`config.mk`:
```
export PLATFORM = asap7
export DESIGN_NAME = seg7_scan_driver
export DESIGN_NICKNAME = d
export VERILOG_FILES = /design/src/rtl/seg7_scan_driver.sv
export SDC_FILE = /design/constraint.sdc
export NUM_CORES = 1
export LEC_CHECK = 0
export BUFFER_PORTS_ARGS = -buffer_cell BUFx2_ASAP7_75t_R
export CAP_MARGIN = 40
export CORE_MARGIN = 1.2
export CORE_UTILIZATION = 55
export CORNER = BC
export CTS_CLUSTER_SIZE = 30
export DETAILED_ROUTE_END_ITERATION = 16
export PLACE_DENSITY_LB_ADDON = 0.12
export SKIP_CTS_REPAIR_TIMING = 1
export SYNTH_ARGS = -nofsm -noshare
export SYNTH_HDL_FRONTEND = slang
export SYNTH_SLANG_ARGS = --single-unit
```
`constraint.sdc`:
```
# times in ps, capacitances in fF
create_clock -name clk -period 381 [get_ports clk]
set_input_delay 19.05 -clock clk [delete_from_list [all_inputs] [get_ports clk]]
set_output_delay 19.05 -clock clk [all_outputs]
set_load 2 [all_outputs]
```
`src/rtl/seg7_scan_driver.sv`:
```
// Multiplexed 7-segment scan driver: double-buffered frame input, blank gap between digits,
// and 16-level PWM brightness. Frames are swapped only at the end of a complete scan.
module seg7_scan_driver #(
   parameter int NUM_DIGITS     = 4,
   parameter int SCAN_DIV       = 2500,
   parameter int BLANK_CYCLES   = 16,
   parameter int SEG_ACTIVE_LOW = 0,
   parameter int DIG_ACTIVE_LOW = 1
) (
   input  logic                    clk,
   input  logic                    rst_n,
   input  logic                    ena,
   input  logic [7*NUM_DIGITS-1:0] frame_data,
   input  logic                    frame_valid,
   output logic                    frame_ready,
   input  logic [3:0]              brightness,
   output logic [6:0]              seg_out,
   output logic [NUM_DIGITS-1:0]   dig_en,
   output logic                    frame_done
);

   localparam int SLOT_W  = (SCAN_DIV > 2) ? $clog2(SCAN_DIV) : 1;
   localparam int IDX_W   = (NUM_DIGITS > 2) ? $clog2(NUM_DIGITS) : 1;
   localparam int FRAME_W = 7 * NUM_DIGITS;

   localparam logic [SLOT_W-1:0] SLOT_LAST = SLOT_W'(SCAN_DIV - 1);
   localparam logic [SLOT_W-1:0] BLANK_END = SLOT_W'(BLANK_CYCLES);
   localparam logic [IDX_W-1:0]  IDX_LAST  = IDX_W'(NUM_DIGITS - 1);

   localparam logic [6:0]            SEG_OFF = (SEG_ACTIVE_LOW != 0) ? 7'h7F : 7'h00;
   localparam logic [NUM_DIGITS-1:0] DIG_OFF = (DIG_ACTIVE_LOW != 0) ? '1 : '0;

   generate
      if (SCAN_DIV <= BLANK_CYCLES + 1) begin : g_bad_scan_div
         $error("seg7_scan_driver: SCAN_DIV must exceed BLANK_CYCLES+1");
      end
      if (NUM_DIGITS < 2 || NUM_DIGITS > 8) begin : g_bad_num_digits
         $error("seg7_scan_driver: NUM_DIGITS must be in 2..8");
      end
   endgenerate

   typedef enum logic {
      ST_BLANK = 1'b0,
      ST_DRIVE = 1'b1
   } scan_state_t;

   scan_state_t        state;
   logic [SLOT_W-1:0]  slot_cnt;
   logic [SLOT_W-1:0]  slot_nxt;
   logic [IDX_W-1:0]   digit_idx;
   logic [3:0]         pwm_cnt;
   logic               slot_wrap;
   logic               frame_end;

   logic [FRAME_W-1:0] disp_buf;
   logic [FRAME_W-1:0] pend_buf;
   logic               pend_full;

   logic               lit_p0;
   logic [6:0]         pat_p0;

   // Physical level for the segment lines; a dark digit always shows the off pattern.
   function automatic logic [6:0] seg_level(input logic [6:0] pat, input logic on);
      logic [6:0] lvl;
      lvl = on ? pat : 7'h00;
      return (SEG_ACTIVE_LOW != 0) ? ~lvl : lvl;
   endfunction

   function automatic logic [NUM_DIGITS-1:0] dig_level(input logic [IDX_W-1:0] idx,
                                                       input logic on);
      logic [NUM_DIGITS-1:0] sel;
      for (int i = 0; i < NUM_DIGITS; i++) begin
         sel[i] = on && (idx == IDX_W'(i));
      end
      return (DIG_ACTIVE_LOW != 0) ? ~sel : sel;
   endfunction

   assign slot_wrap   = (slot_cnt == SLOT_LAST);
   assign frame_end   = slot_wrap && (digit_idx == IDX_LAST);
   assign slot_nxt    = slot_wrap ? '0 : slot_cnt + 1'b1;
   assign frame_ready = !pend_full;

   // Stage p0: decide lighting and fetch the current digit's pattern.
   assign lit_p0 = (state == ST_DRIVE) && ena && (pwm_cnt <= brightness);

   always_comb begin
      pat_p0 = 7'h00;
      for (int i = 0; i < NUM_DIGITS; i++) begin
         if (digit_idx == IDX_W'(i)) begin
            pat_p0 = disp_buf[7*i +: 7];
         end
      end
   end

   // Stage p1: scan counters, blank/drive FSM and registered pin drive.
   always_ff @(posedge clk or negedge rst_n) begin
      if (!rst_n) begin
         state      <= ST_BLANK;
         slot_cnt   <= '0;
         digit_idx  <= '0;
         pwm_cnt    <= 4'd0;
         seg_out    <= SEG_OFF;
         dig_en     <= DIG_OFF;
         frame_done <= 1'b0;
      end else begin
         slot_cnt   <= slot_nxt;
         frame_done <= frame_end;
         seg_out    <= seg_level(pat_p0, lit_p0);
         dig_en     <= dig_level(digit_idx, lit_p0);

         if (slot_wrap) begin
            digit_idx <= (digit_idx == IDX_LAST) ? '0 : digit_idx + 1'b1;
         end

         case (state)
            ST_BLANK: begin
               if (slot_nxt >= BLANK_END) begin
                  state   <= ST_DRIVE;
                  pwm_cnt <= 4'd0;
               end
            end
            ST_DRIVE: begin
               pwm_cnt <= pwm_cnt + 4'd1;
               if (slot_nxt < BLANK_END) begin
                  state <= ST_BLANK;
               end
            end
            default: state <= ST_BLANK;
         endcase
      end
   end

   // Pending/display double buffer; ready is low while pending is full, so swap and accept never collide.
   always_ff @(posedge clk or negedge rst_n) begin
      if (!rst_n) begin
         disp_buf  <= '0;
         pend_buf  <= '0;
         pend_full <= 1'b0;
      end else if (frame_end && pend_full) begin
         disp_buf  <= pend_buf;
         pend_full <= 1'b0;
      end else if (frame_valid && !pend_full) begin
         pend_buf  <= frame_data;
         pend_full <= 1'b1;
      end
   end

endmodule

```
# Word level (Yosys, flattened, before mapping)

Cells that the tools add are included.

$add $sub $neg: 3
$mul: 0
Div/mod/pow operators: 0
Magnitude comparators: 3
Equality and inequality tests: 5
Shift-type cells: 0
Mux-type cells: 14
Bitwise operators: 3
Reduce and logical (&&, ||, !) cells: 13

Operators with widths:

| kind                  | count |
|---|---|
| $mux 7                | 5 |
| $add 12x1->12 const B | 1 |
| $eq 12x12->1 const B  | 1 |
| $ge 12x5->1 const B   | 1 |
| $lt 12x5->1 const B   | 1 |
| $mux 12               | 1 |
| $logic_and 1x1->1     | 9 |
| $pmux 4 s2            | 1 |
| $add 4x1->4 const B   | 1 |
| $eq 2x2->1 const B    | 2 |
| $le 4x4->1            | 1 |
| $mux 1                | 4 |
| $mux 4                | 1 |
| $not 4->4             | 1 |
| $add 2x1->2 const B   | 1 |
| $eq 2x1->1 const B    | 1 |
| $logic_not 2->1       | 1 |
| $mux 2                | 1 |
| $ne 2x2->1 const B    | 1 |
| $not 1->1             | 2 |
| $pmux 1 s2            | 1 |
| $reduce_and 2->1      | 1 |
| $reduce_bool 2->1     | 1 |
| $logic_not 1->1       | 1 |

Register bits after elaboration: 88
Latch bits: 0
Memory bits (writable): 0
ROM bits: 0
Bits of input ports: 36
Word-level logic and storage cells: 51
Memories kept: 0

# Logic depth before layout (Yosys ltp)

Gate-level depths: netlist of run 1.

Depth after elaboration: 6
Depth in mapped cells: 8
Gate-level depth less buffers: 6

# Worst setup path after synthesis of run 1

No wires, ideal clock.

Path kind: register to register
Start: reg slot_cnt[0]
End: reg pwm_cnt[2]
Data arrival time: 222.8 ps
Data required time: 365.5 ps
Setup slack: 142.6 ps
Cell stages (with the launch flop): 7
Buffers on the path: 0
Period minus slack after synthesis: 238.4 ps
Cells stage by stage: DFFASRHQNx1 -> OR5x1 -> OR3x2 -> OR3x1 -> AND3x2 -> OR5x2 -> AOI22x1

Word-level cells in the longest chain between the ends: 4

Ends and longest elaborated chain:

| item                                          | RTL line | source |
|---|---|---|
| from (decl)                                   | 48       | `logic [SLOT_W-1:0] slot_cnt;` |
| from (signal assigned)                        | 106      | `slot_cnt <= slot_nxt;` |
| $add 12x1->12 or $eq 12x12->1 (tied branches) | 80, 78   |  |
| $mux 12 (*)                                   | 80       | `assign slot_nxt = slot_wrap ? '0 : slot_cnt + 1'b1;` |
| named net slot_nxt[11]                        | 49       | `logic [SLOT_W-1:0] slot_nxt;` |
| $ge 12x5->1 (*)                               | 117      | `if (slot_nxt >= BLANK_END) begin` |
| $ne 2x2->1 (no source line) (*)               | n/a      |  |
| to (signal assigned)                          | 123      | `pwm_cnt <= pwm_cnt + 4'd1;` |
| to (decl)                                     | 51       | `logic [3:0] pwm_cnt;` |

Mark *: on every way through the listed nets, which the timed path passes. The rest lies on a longest branch.
A chain may end at the register's enable or synchronous reset.

# Final worst setup path of run 1

Start: reg slot_cnt[0]
End: reg disp_buf[24]

Word-level cells in the longest chain between the ends: 3

Ends and longest elaborated chain:

| item                 | RTL line | source |
|---|---|---|
| $eq 12x12->1         | 78       | `assign slot_wrap = (slot_cnt == SLOT_LAST);` |
| $logic_and 1x1->1    | 79       | `assign frame_end = slot_wrap && (digit_idx == IDX_LAST);` |
| $logic_and 1x1->1    | 139      | `end else if (frame_end && pend_full) begin` |
| to (signal assigned) | 140      | `disp_buf <= pend_buf;` |
| to (decl)            | 55       | `logic [FRAME_W-1:0] disp_buf;` |

No other way between the ends.

==> results of run 1 <==
[cell families after synthesis]
group,after synthesis,share of synthesized area (%)
DFF,88,57.1
adders and majority gates,3,0.674
xor gates and xnor gates,9,2.47
and+or+nand+nor,116,18.5
buffers and inverters,54,4.99
other,1,0.0749
AOI/OAI and AO/OA,91,16.2
[layout by cell type (no fill, tap or decap), types with 15 or more instances in the layout]
master and instances:
NOR2x1 32, OA21x2 25, NAND2x1 33, AOI21x1 15, BUFx2 121, TIEHIx1 88
AND2x2 17, OA211x2 15, DFFASRHQNx1 88, AO21x1 29, INVx1 35
[power breakdown]
group | total (uW) | internal (uW) | switching, uW
registers | 265 | 250 | 14.9
logic | 68.3 | 36.9 | 31.4
clock network | 236 | 126 | 110
total | 569 | 413 | 156
[worst reg2reg max path: cells and delay by family (launching register included)]
kind / cells / stage delay (ps)
AOI/OAI and AO/OA: 1 / 45
DFF: 1 / 61
buffers and inverters: 1 / 44
and+or+nand+nor: 4 / 93
[registers in the layout, indices dropped and copies added (netlist names)]
signal	flops
digit_idx	2
pend_full	1
disp_buf	28
frame_done	1
pwm_cnt	4
pend_buf	28
state	1
slot_cnt	12
seg_out	7
dig_en	4
[how the worst max path moves through the flow]
| stage | endpoint | slack (ps) | cells past startpoint |
|---|---|---|---|
| 6_report | disp_buf[24] | 125 | 6 |
| 5_1_grt | disp_buf[24] | 120 | 6 |
| 4_1_cts | pwm_cnt[2] | 130 | 6 |
| 3_5_place_dp | pwm_cnt[2] | 134 | 6 |
| 3_3_place_gp | pwm_cnt[2] | 138 | 6 |
| 2_1_floorplan | pwm_cnt[2] | 143 | 6 |
[stage by stage]
stage | setup WS [ps] | instance area (um2) | std cells | utilization [%] | total power [uW]
finish | 125 | 73.8 | 636 | 72.0 | 569
floorplan | 143 | 62.2 | 449 | - | 306
global route | 120 | 73.8 | 636 | 72.0 | 588
CTS | 130 | 69.2 | 572 | 67.5 | 558
global placement | 138 | 66.9 | 556 | 65.3 | 324
detailed placement | 134 | 67.2 | 557 | 65.6 | 326
[layout make-up]
class | instances | area [um2] | area share, %
multi-input combinational | 219 | 22.1 | 29.9
timing repair buffer | 117 | 8.89 | 12.0
tap | 74 | 2.16 | 2.92
inverter | 35 | 1.53 | 2.07
tie | 88 | 3.85 | 5.21
clock buffer | 15 | 1.94 | 2.63
sequential | 88 | 33.4 | 45.2
[metal layers]
metal / global-route usage, % / share of wire [%] / routed length [um]
M2: 18.6 / 41 / 398
M3: 13.0 / 47 / 466
M4: 2.43 / 9.3 / 91
M5: 2.43 / 2.6 / 26
M6: 0 / 0 / 0
M7: 0 / 0 / 0
==> flow_summary_export.csv, run 1 <==
group,metric,value,unit
outcome,outcome,"complete, no violations",
clocking,numCtsBuffers,9,
sta,hold-worst-slack,3.31,ps
pwr,cellLeakagePower,0.0363,uW
pwr,vdd_ir_drop_max,2.64,mV
yosys,synth_top_area_cell,"DFFASRHQNx1",
sta,clock.fmax,3900,MHz
clocking,clkTransAtPathRegs,30,ps
sta,rsz0062_at_grt,"no",
placed_design,place_congestion,0.528,
worst_setup_path,reg2reg_from,"slot_cnt[0]",
worst_setup_path,reg2reg_to,"disp_buf[24]",
sta,slew_headroom,64.1,%
yosys,synth_seq_area_share,57.1,%
clocking,clockBufferDepth,2,
sta,setup_violations,0,
drt,via_per_inst,6.04,
yosys,yosysMostFrequentCell,"DFFASRHQNx1",
worst_setup_path,endpoint_kind,"flip-flop",
worst_hold_path,min_to,"pend_buf[27]",
drt,vias,3842,
sta,finalSetupTns,0,ps
sta,clock_skew,4.31,ps
die,die_w,12.7,um
yosys,yosysWarnings,1,
yosys,syn_area,58.4,um2
yosys,synth_top_area_share,57.1,%
global_routing,grt_use_total,7.32,%
sta,hold_viol_final,0,
worst_hold_path,hold_start,"frame_data[27]",
global_routing,first_global_vias,3379,
yosys,ys_ff_latch,88,
pwr,powerDensity,7710,nW/um2
drt,drtPass1Iterations,3,
worst_setup_path,crit_path_start_kind,"flip-flop",
global_routing,grt_pass1_wl,1590,um
worst_setup_path,critPathMaxStageDelay,61,ps
global_routing,grt_max_degree,58,
sta,slew_viol_final,0,
clocking,clkSinkCount,88,
placed_design,portBuffers,48,
clocking,tritoncts,"done",
drt,drc_errors,0,
worst_hold_path,holdPathStages,4,
final_layout,num_antenna_cells,0,
clocking,insertion_delay,48,ps
worst_setup_path,crit_start,"slot_cnt[0]",
clocking,htree_levels,3,
yosys,synth_area_per_cell,0.161,um2
drt,dr.first_iter.drc_count,94,
sta,period_share,67.3,%
die,num_rows,37,
yosys,synth-main-ff-cell,"DFFASRHQNx1",
run,cap_violations,0,
clocking,cts-root-buf,"BUFx2",
global_routing,grt_overflow_total,0,
yosys,synth_commonest_cells,"88 x DFFASRHQNx1, 35 x INVx1, 33 x NAND2x1, 32 x NOR2x1, 29 x AO21x1",
die,ios,49,
worst_setup_path,path_buf_inv,1,
sta,fin_crit,256,ps
drt,wl_per_cell,1.54,um
worst_setup_path,required,415,ps
final_layout,finalNetCount,594,
yosys,synth.area.top_cells,"DFFASRHQNx1 57%, NAND2x1 4.9%, NOR2x1 4.8%",
yosys,synth_cell_types,28,
final_layout,syn_to_final_growth,26.4,%
worst_setup_path,crit_arrival,290,ps
worst_setup_path,rr_worst_depth,6,
worst_setup_path,crit_type,"reg -> reg",
worst_setup_path,crit_slowest_cell,"DFFASRHQNx1",
worst_setup_path,r2r_slack,125,ps
worst_hold_path,holdCritPathClass,"in -> reg",
yosys,synthCells,362,
worst_setup_path,crit_family,"simple AND/OR/NAND/NOR gates",
die,die_area,161,um2
die,start_util,57.0,%
drt,wirelength,982,um
placed_design,dp_hpwl,681,um
yosys,async_flop_share,100,%
worst_setup_path,crit_top_cell,"AND3x1",
die,chipHeight,12.7,um
worst_setup_path,crit_chain,"NOR2x1 -> AND5x1 -> AND3x1 -> AND3x1 -> BUFx3 -> OA21x2",
sta,tightestPinTransition,115,ps
final_layout,n_fill_cell,517,
worst_setup_path,critPathMaxFanout,42,
drt,antenna_left,0,
final_layout,drive_gt1_share,37.2,%
die,core-area,102,um2
No activity file was read; power rests on OpenSTA's default activity.
==> run 2: changes to the inputs <==
--- a/config.mk
+++ b/config.mk
@@ -8,7 +8,7 @@
 export BUFFER_PORTS_ARGS = -buffer_cell BUFx2_ASAP7_75t_R
 export CAP_MARGIN = 40
 export CORE_MARGIN = 1.2
-export CORE_UTILIZATION = 55
+export CORE_UTILIZATION = 53
 export CORNER = BC
 export CTS_CLUSTER_SIZE = 30
 export DETAILED_ROUTE_END_ITERATION = 16
==> constraint.sdc (replaced) <==
# times in ps, capacitances in fF
create_clock -name clk -period 210 [get_ports clk]
set_input_delay 10.5 -clock clk [delete_from_list [all_inputs] [get_ports clk]]
set_output_delay 10.5 -clock clk [all_outputs]
set_load 2 [all_outputs]
==> flow_summary_export.csv, run 2 (synthesized netlist as in run 1, its figures left out) <==
group,metric,value,unit
outcome,outcome,"finished, violations left",
outcome,violations,"negative hold slack, negative setup slack",
drt,dr.first_iter.drc_count,108,
drt,vias,4146,
worst_setup_path,critPathMaxFanout,4,
sta,fin_crit,224,ps
die,die_w,12.9,um
final_layout,seqCellArea,33.4,um2
pwr,vdd_ir_drop_max,6.88,mV
worst_setup_path,critPathMaxStageDelay,46,ps
clocking,clkTransAtPathRegs,30,ps
drt,drc_errors,0,
global_routing,first_global_vias,3484,
sta,rsz0062_at_grt,"yes",
sta,clock_skew,4.56,ps
sta,fin_ws,-13.7,ps
placed_design,place_congestion,0.543,
drt,wirelength,1100,um
die,chipHeight,12.9,um
worst_setup_path,required,244,ps
worst_setup_path,crit_arrival,258,ps
die,ios,49,
final_layout,final_cell_mix,"148 x BUFx2, 88 x DFFASRHQNx1, 88 x TIEHIx1, 35 x INVx1, 32 x NAND2x1",
sta,clock.fmax,4470,MHz
worst_setup_path,endpoint_kind,"flip-flop",
pwr,p_total,963,uW
sta,slew_headroom,34.4,%
final_layout,stdcell_area,79.4,um2
worst_setup_path,crit_family,"simple AND/OR/NAND/NOR gates",
clocking,clockBufferDepth,2,
sta,setup_violations,4,
placed_design,portBuffers,48,
final_layout,n_fill_cell,541,
worst_setup_path,path_buf_inv,0,
final_layout,finalNetCount,651,
final_layout,layout_commonest_cell,"BUFx2",
worst_hold_path,holdCritPathClass,"in -> async",
drt,via_per_inst,5.97,
global_routing,grt_use_total,7.42,%
placed_design,dp_hpwl,707,um
clocking,numCtsBuffers,9,
clocking,cts-root-buf,"BUFx2",
drt,antenna_left,0,
die,die_area,166,um2
drt,wl_per_cell,1.58,um
worst_setup_path,crit_type,"reg -> reg",
sta,tightestPinTransition,210,ps
sta,hold_viol_final,9,
final_layout,num_antenna_cells,0,
run,cap_violations,0,
die,core-area,107,um2
sta,hold-worst-slack,-4.15,ps
worst_setup_path,crit_chain,"OR5x1 -> OR3x2 -> OR3x1 -> AND3x2 -> OR5x2 -> AOI22x1",
pwr,cellLeakagePower,0.0429,uW
final_layout,multiInputGateArea,23.1,um2
sta,slew_viol_final,0,
global_routing,grt_overflow_total,0,
final_layout,reg_top3,"disp_buf: 28 flops, pend_buf: 28 flops, slot_cnt: 12 flops",
clocking,insertion_delay,49,ps
clocking,tritoncts,"done",
clocking,clkSinkCount,88,
placed_design,dpl_cell_area,69.6,um2
die,num_rows,38,
final_layout,syn_to_final_growth,36.0,%
worst_setup_path,crit_slowest_cell,"DFFASRHQNx1",
worst_setup_path,crit_path_start_kind,"flip-flop",
sta,period_share,107,%
final_layout,drive_gt1_share,43.8,%
clocking,htree_levels,3,
drt,drtPass1Iterations,2,
pwr,powerDensity,12100,nW/um2
die,start_util,54.6,%
global_routing,grt_pass1_wl,1610,um
global_routing,grt_max_degree,89,
[run 2: worst min-delay path, stage by stage]
cell and delay [ps]:
BUFx2 10, BUFx2 11, BUFx2 12, BUFx6f 22
[run 2: through the flow]
step | cells | TNS (ps) | util, % | worst slack (ps)
floorplan | 449 | -85.3 | - | -22.1
global placement | 583 | -39.3 | 65.1 | -5.55
detailed placement | 583 | -95.4 | 65.1 | -10.1
CTS | 598 | -236 | 66.3 | -16.9
global route | 695 | -77.6 | 74.3 | -20.5
finish | 695 | -51.2 | 74.3 | -13.7
[run 2: layout make-up]
type / count / share of cell area [%]
clock inverter: 4 / 0.422
tie: 88 / 4.85
tap: 76 / 2.79
sequential: 88 / 42.0
clock buffer: 11 / 1.27
multi-input combinational: 220 / 29.1
inverter: 35 / 1.93
timing repair buffer: 173 / 17.7
[run 2: final timing paths]
kind / from / to / slack (ps) / cells past startpoint
setup / recovery: slot_cnt[0] / pwm_cnt[2] / -14 / 6
hold / removal: rst_n / state / -4 / 4
setup reg to reg: slot_cnt[0] / pwm_cnt[2] / -14 / 6
hold reg to reg: pend_buf[18] / disp_buf[18] / 39 / 1
max in group asynchronous: rst_n / dig_en[2] / 145 / 4
min in group clk: frame_data[7] / pend_buf[7] / 6 / 5
[run 2: power breakdown]
part / total [uW] / switching, uW / internal (uW) / leakage, uW
Sequential: 483 / 28.0 / 455 / 0.00960
Clock: 328 / 215 / 113 / 0.000940
Combinational: 152 / 64.5 / 87.1 / 0.0324
[run 2: metal layers]
layer / GRT usage (%) / routed length, um
M7: 0 / 0
M5: 2.44 / 23
M2: 18.3 / 432
M4: 2.80 / 96
M3: 13.4 / 545
M6: 0 / 0
==> run 3: changes to the inputs <==
--- a/config.mk
+++ b/config.mk
@@ -7,6 +7,7 @@
 export LEC_CHECK = 0
 export BUFFER_PORTS_ARGS = -buffer_cell BUFx2_ASAP7_75t_R
 export CAP_MARGIN = 40
+export CORE_ASPECT_RATIO = 1.25
 export CORE_MARGIN = 1.2
 export CORE_UTILIZATION = 53
 export CORNER = BC
==> flow_summary_export.csv, run 3 (synthesized netlist as in run 1, its figures left out) <==
group,metric,value,unit
worst_setup_path,required,244,ps
final_layout,reg_top3,"disp_buf: 28 flops, pend_buf: 28 flops, slot_cnt: 12 flops",
placed_design,portBuffers,48,
worst_setup_path,crit_slowest_cell,"DFFASRHQNx1",
clocking,clkTransAtPathRegs,19,ps
die,die_area,167,um2
sta,tightestPinTransition,83.1,ps
global_routing,first_global_vias,3515,
drt,via_per_inst,5.83,
final_layout,syn_to_final_growth,37.6,%
drt,wl_per_cell,1.53,um
sta,rsz0062_at_grt,"yes",
placed_design,dpl_cell_area,70.1,um2
sta,period_share,105,%
final_layout,final_cell_mix,"140 x BUFx2, 88 x DFFASRHQNx1, 88 x TIEHIx1, 35 x INVx1, 33 x NAND2x1",
drt,wirelength,1090,um
die,ios,49,
global_routing,grt_use_total,7.66,%
worst_hold_path,holdCritPathClass,"in -> reg",
sta,clock.fmax,4530,MHz
clocking,clockBufferDepth,2,
sta,fin_ws,-10.9,ps
worst_setup_path,crit_path_start_kind,"flip-flop",
clocking,insertion_delay,48,ps
outcome,outcome,"finished, violations left",
pwr,powerDensity,12800,nW/um2
final_layout,final_cells,709,
worst_setup_path,crit_type,"reg -> reg",
sta,slew_headroom,74.0,%
drt,dr.first_iter.drc_count,85,
pwr,vdd_ir_drop_max,5.76,mV
die,die_w,11.8,um
placed_design,dp_hpwl,738,um
die,chipHeight,14.1,um
drt,drtPass1Iterations,4,
run,cap_violations,0,
sta,fin_crit,221,ps
pwr,cellLeakagePower,0.0446,uW
drt,antenna_left,0,
drt,drc_errors,0,
worst_hold_path,holdPathStages,4,
global_routing,use_m4,1.91,%
worst_setup_path,r2r_slack,-11,ps
worst_setup_path,reg2reg_to,"pwm_cnt[2]",
final_layout,num_antenna_cells,0,
final_layout,layout_commonest_cell,"BUFx2",
outcome,violations,"negative setup slack",
clocking,htree_levels,3,
sta,hold_viol_final,0,
worst_setup_path,reg2reg_from,"slot_cnt[0]",
drt,vias,4134,
worst_hold_path,min_to,"dig_en[0]",
worst_setup_path,crit_chain,"OR5x1 -> OR3x2 -> OR3x1 -> AND3x2 -> OR5x2 -> AOI22x1",
clocking,tritoncts,"done",
global_routing,grt_use_m3,16.2,%
worst_setup_path,critPathMaxFanout,4,
final_layout,drive_gt1_share,44.0,%
worst_hold_path,hold_start,"ena",
worst_setup_path,crit_arrival,255,ps
die,start_util,55.1,%
final_layout,stdcell_area,80.4,um2
clocking,numCtsBuffers,9,
global_routing,grt_overflow_total,0,
global_routing,grt_use_m2,16.0,%
global_routing,grt_pass1_wl,1620,um
worst_setup_path,path_buf_inv,0,
die,core-area,106,um2
sta,slew_viol_final,0,
worst_setup_path,rr_worst_depth,6,
final_layout,finalNetCount,656,
worst_setup_path,crit_family,"simple AND/OR/NAND/NOR gates",
global_routing,busiest_layer,"M3",
placed_design,post-place-cells,596,
die,num_rows,42,
clocking,cts-root-buf,"BUFx4",
pwr,p_total,1030,uW
sta,clock_skew,2.88,ps
placed_design,place_congestion,0.588,
worst_setup_path,endpoint_kind,"flip-flop",
worst_setup_path,critPathMaxStageDelay,49,ps
global_routing,grt_max_degree,41,
sta,setup_violations,5,
clocking,clkSinkCount,88,
## run 3: worst max path at each step
| stage | slack (ps) | cells after the start | from | end |
|---|---|---|---|---|
| 6_report | -11 | 6 | slot_cnt[0] | pwm_cnt[2] |
| 5_1_grt | -15 | 6 | slot_cnt[8] | pwm_cnt[2] |
| 4_1_cts | -12 | 6 | slot_cnt[0] | pwm_cnt[2] |
| 3_5_place_dp | -9 | 6 | slot_cnt[0] | pwm_cnt[2] |
| 3_3_place_gp | -5 | 6 | slot_cnt[0] | pwm_cnt[2] |
| 2_1_floorplan | -22 | 6 | slot_cnt[1] | pwm_cnt[2] |
## run 3: metrics by stage
step                      setup WS [ps]  hold WS [ps]  TNS (ps)  utilization, %
after CTS                         -12.3         -29.7     -48.5            67.8
after detailed placement          -9.03          21.9     -30.9            66.1
final                             -10.9          6.70     -37.9            75.9
after global placement            -5.15          22.5     -15.7            66.1
after global routing              -15.5          4.28      -113            75.9
after floorplan                   -22.1         -15.3     -85.3               -
## run 3: power breakdown
part | internal [uW] | switching, uW
Combinational | 87.4 | 63.8
Clock | 183 | 213
Sequential | 455 | 26.0
## run 3: layout make-up
| type | instances | area, um2 |
|---|---|---|
| Clock buffer | 12 | 1.46 |
| Clock inverter | 4 | 0.306 |
| Fill cell | 520 | 25.6 |
| Inverter | 35 | 1.53 |
| Multi-Input combinational cell | 219 | 23.1 |
| Sequential cell | 88 | 33.4 |
| Tap cell | 84 | 2.45 |
| Tie cell | 88 | 3.85 |
| Timing Repair Buffer | 179 | 14.3 |
## run 3: metal layers
layer	up-vias	routed length, um
M5	0	50
M7	-	0
M1	1614	-
M2	2267	367
M6	0	0
M4	39	91
M3	214	575
## run 3: worst reg2reg max path, stage by stage (launching register included)
cell	delay, ps
DFFASRHQNx1	49
OR5x1	36
OR3x2	29
OR3x1	20
AND3x2	14
OR5x2	45
AOI22x1	13
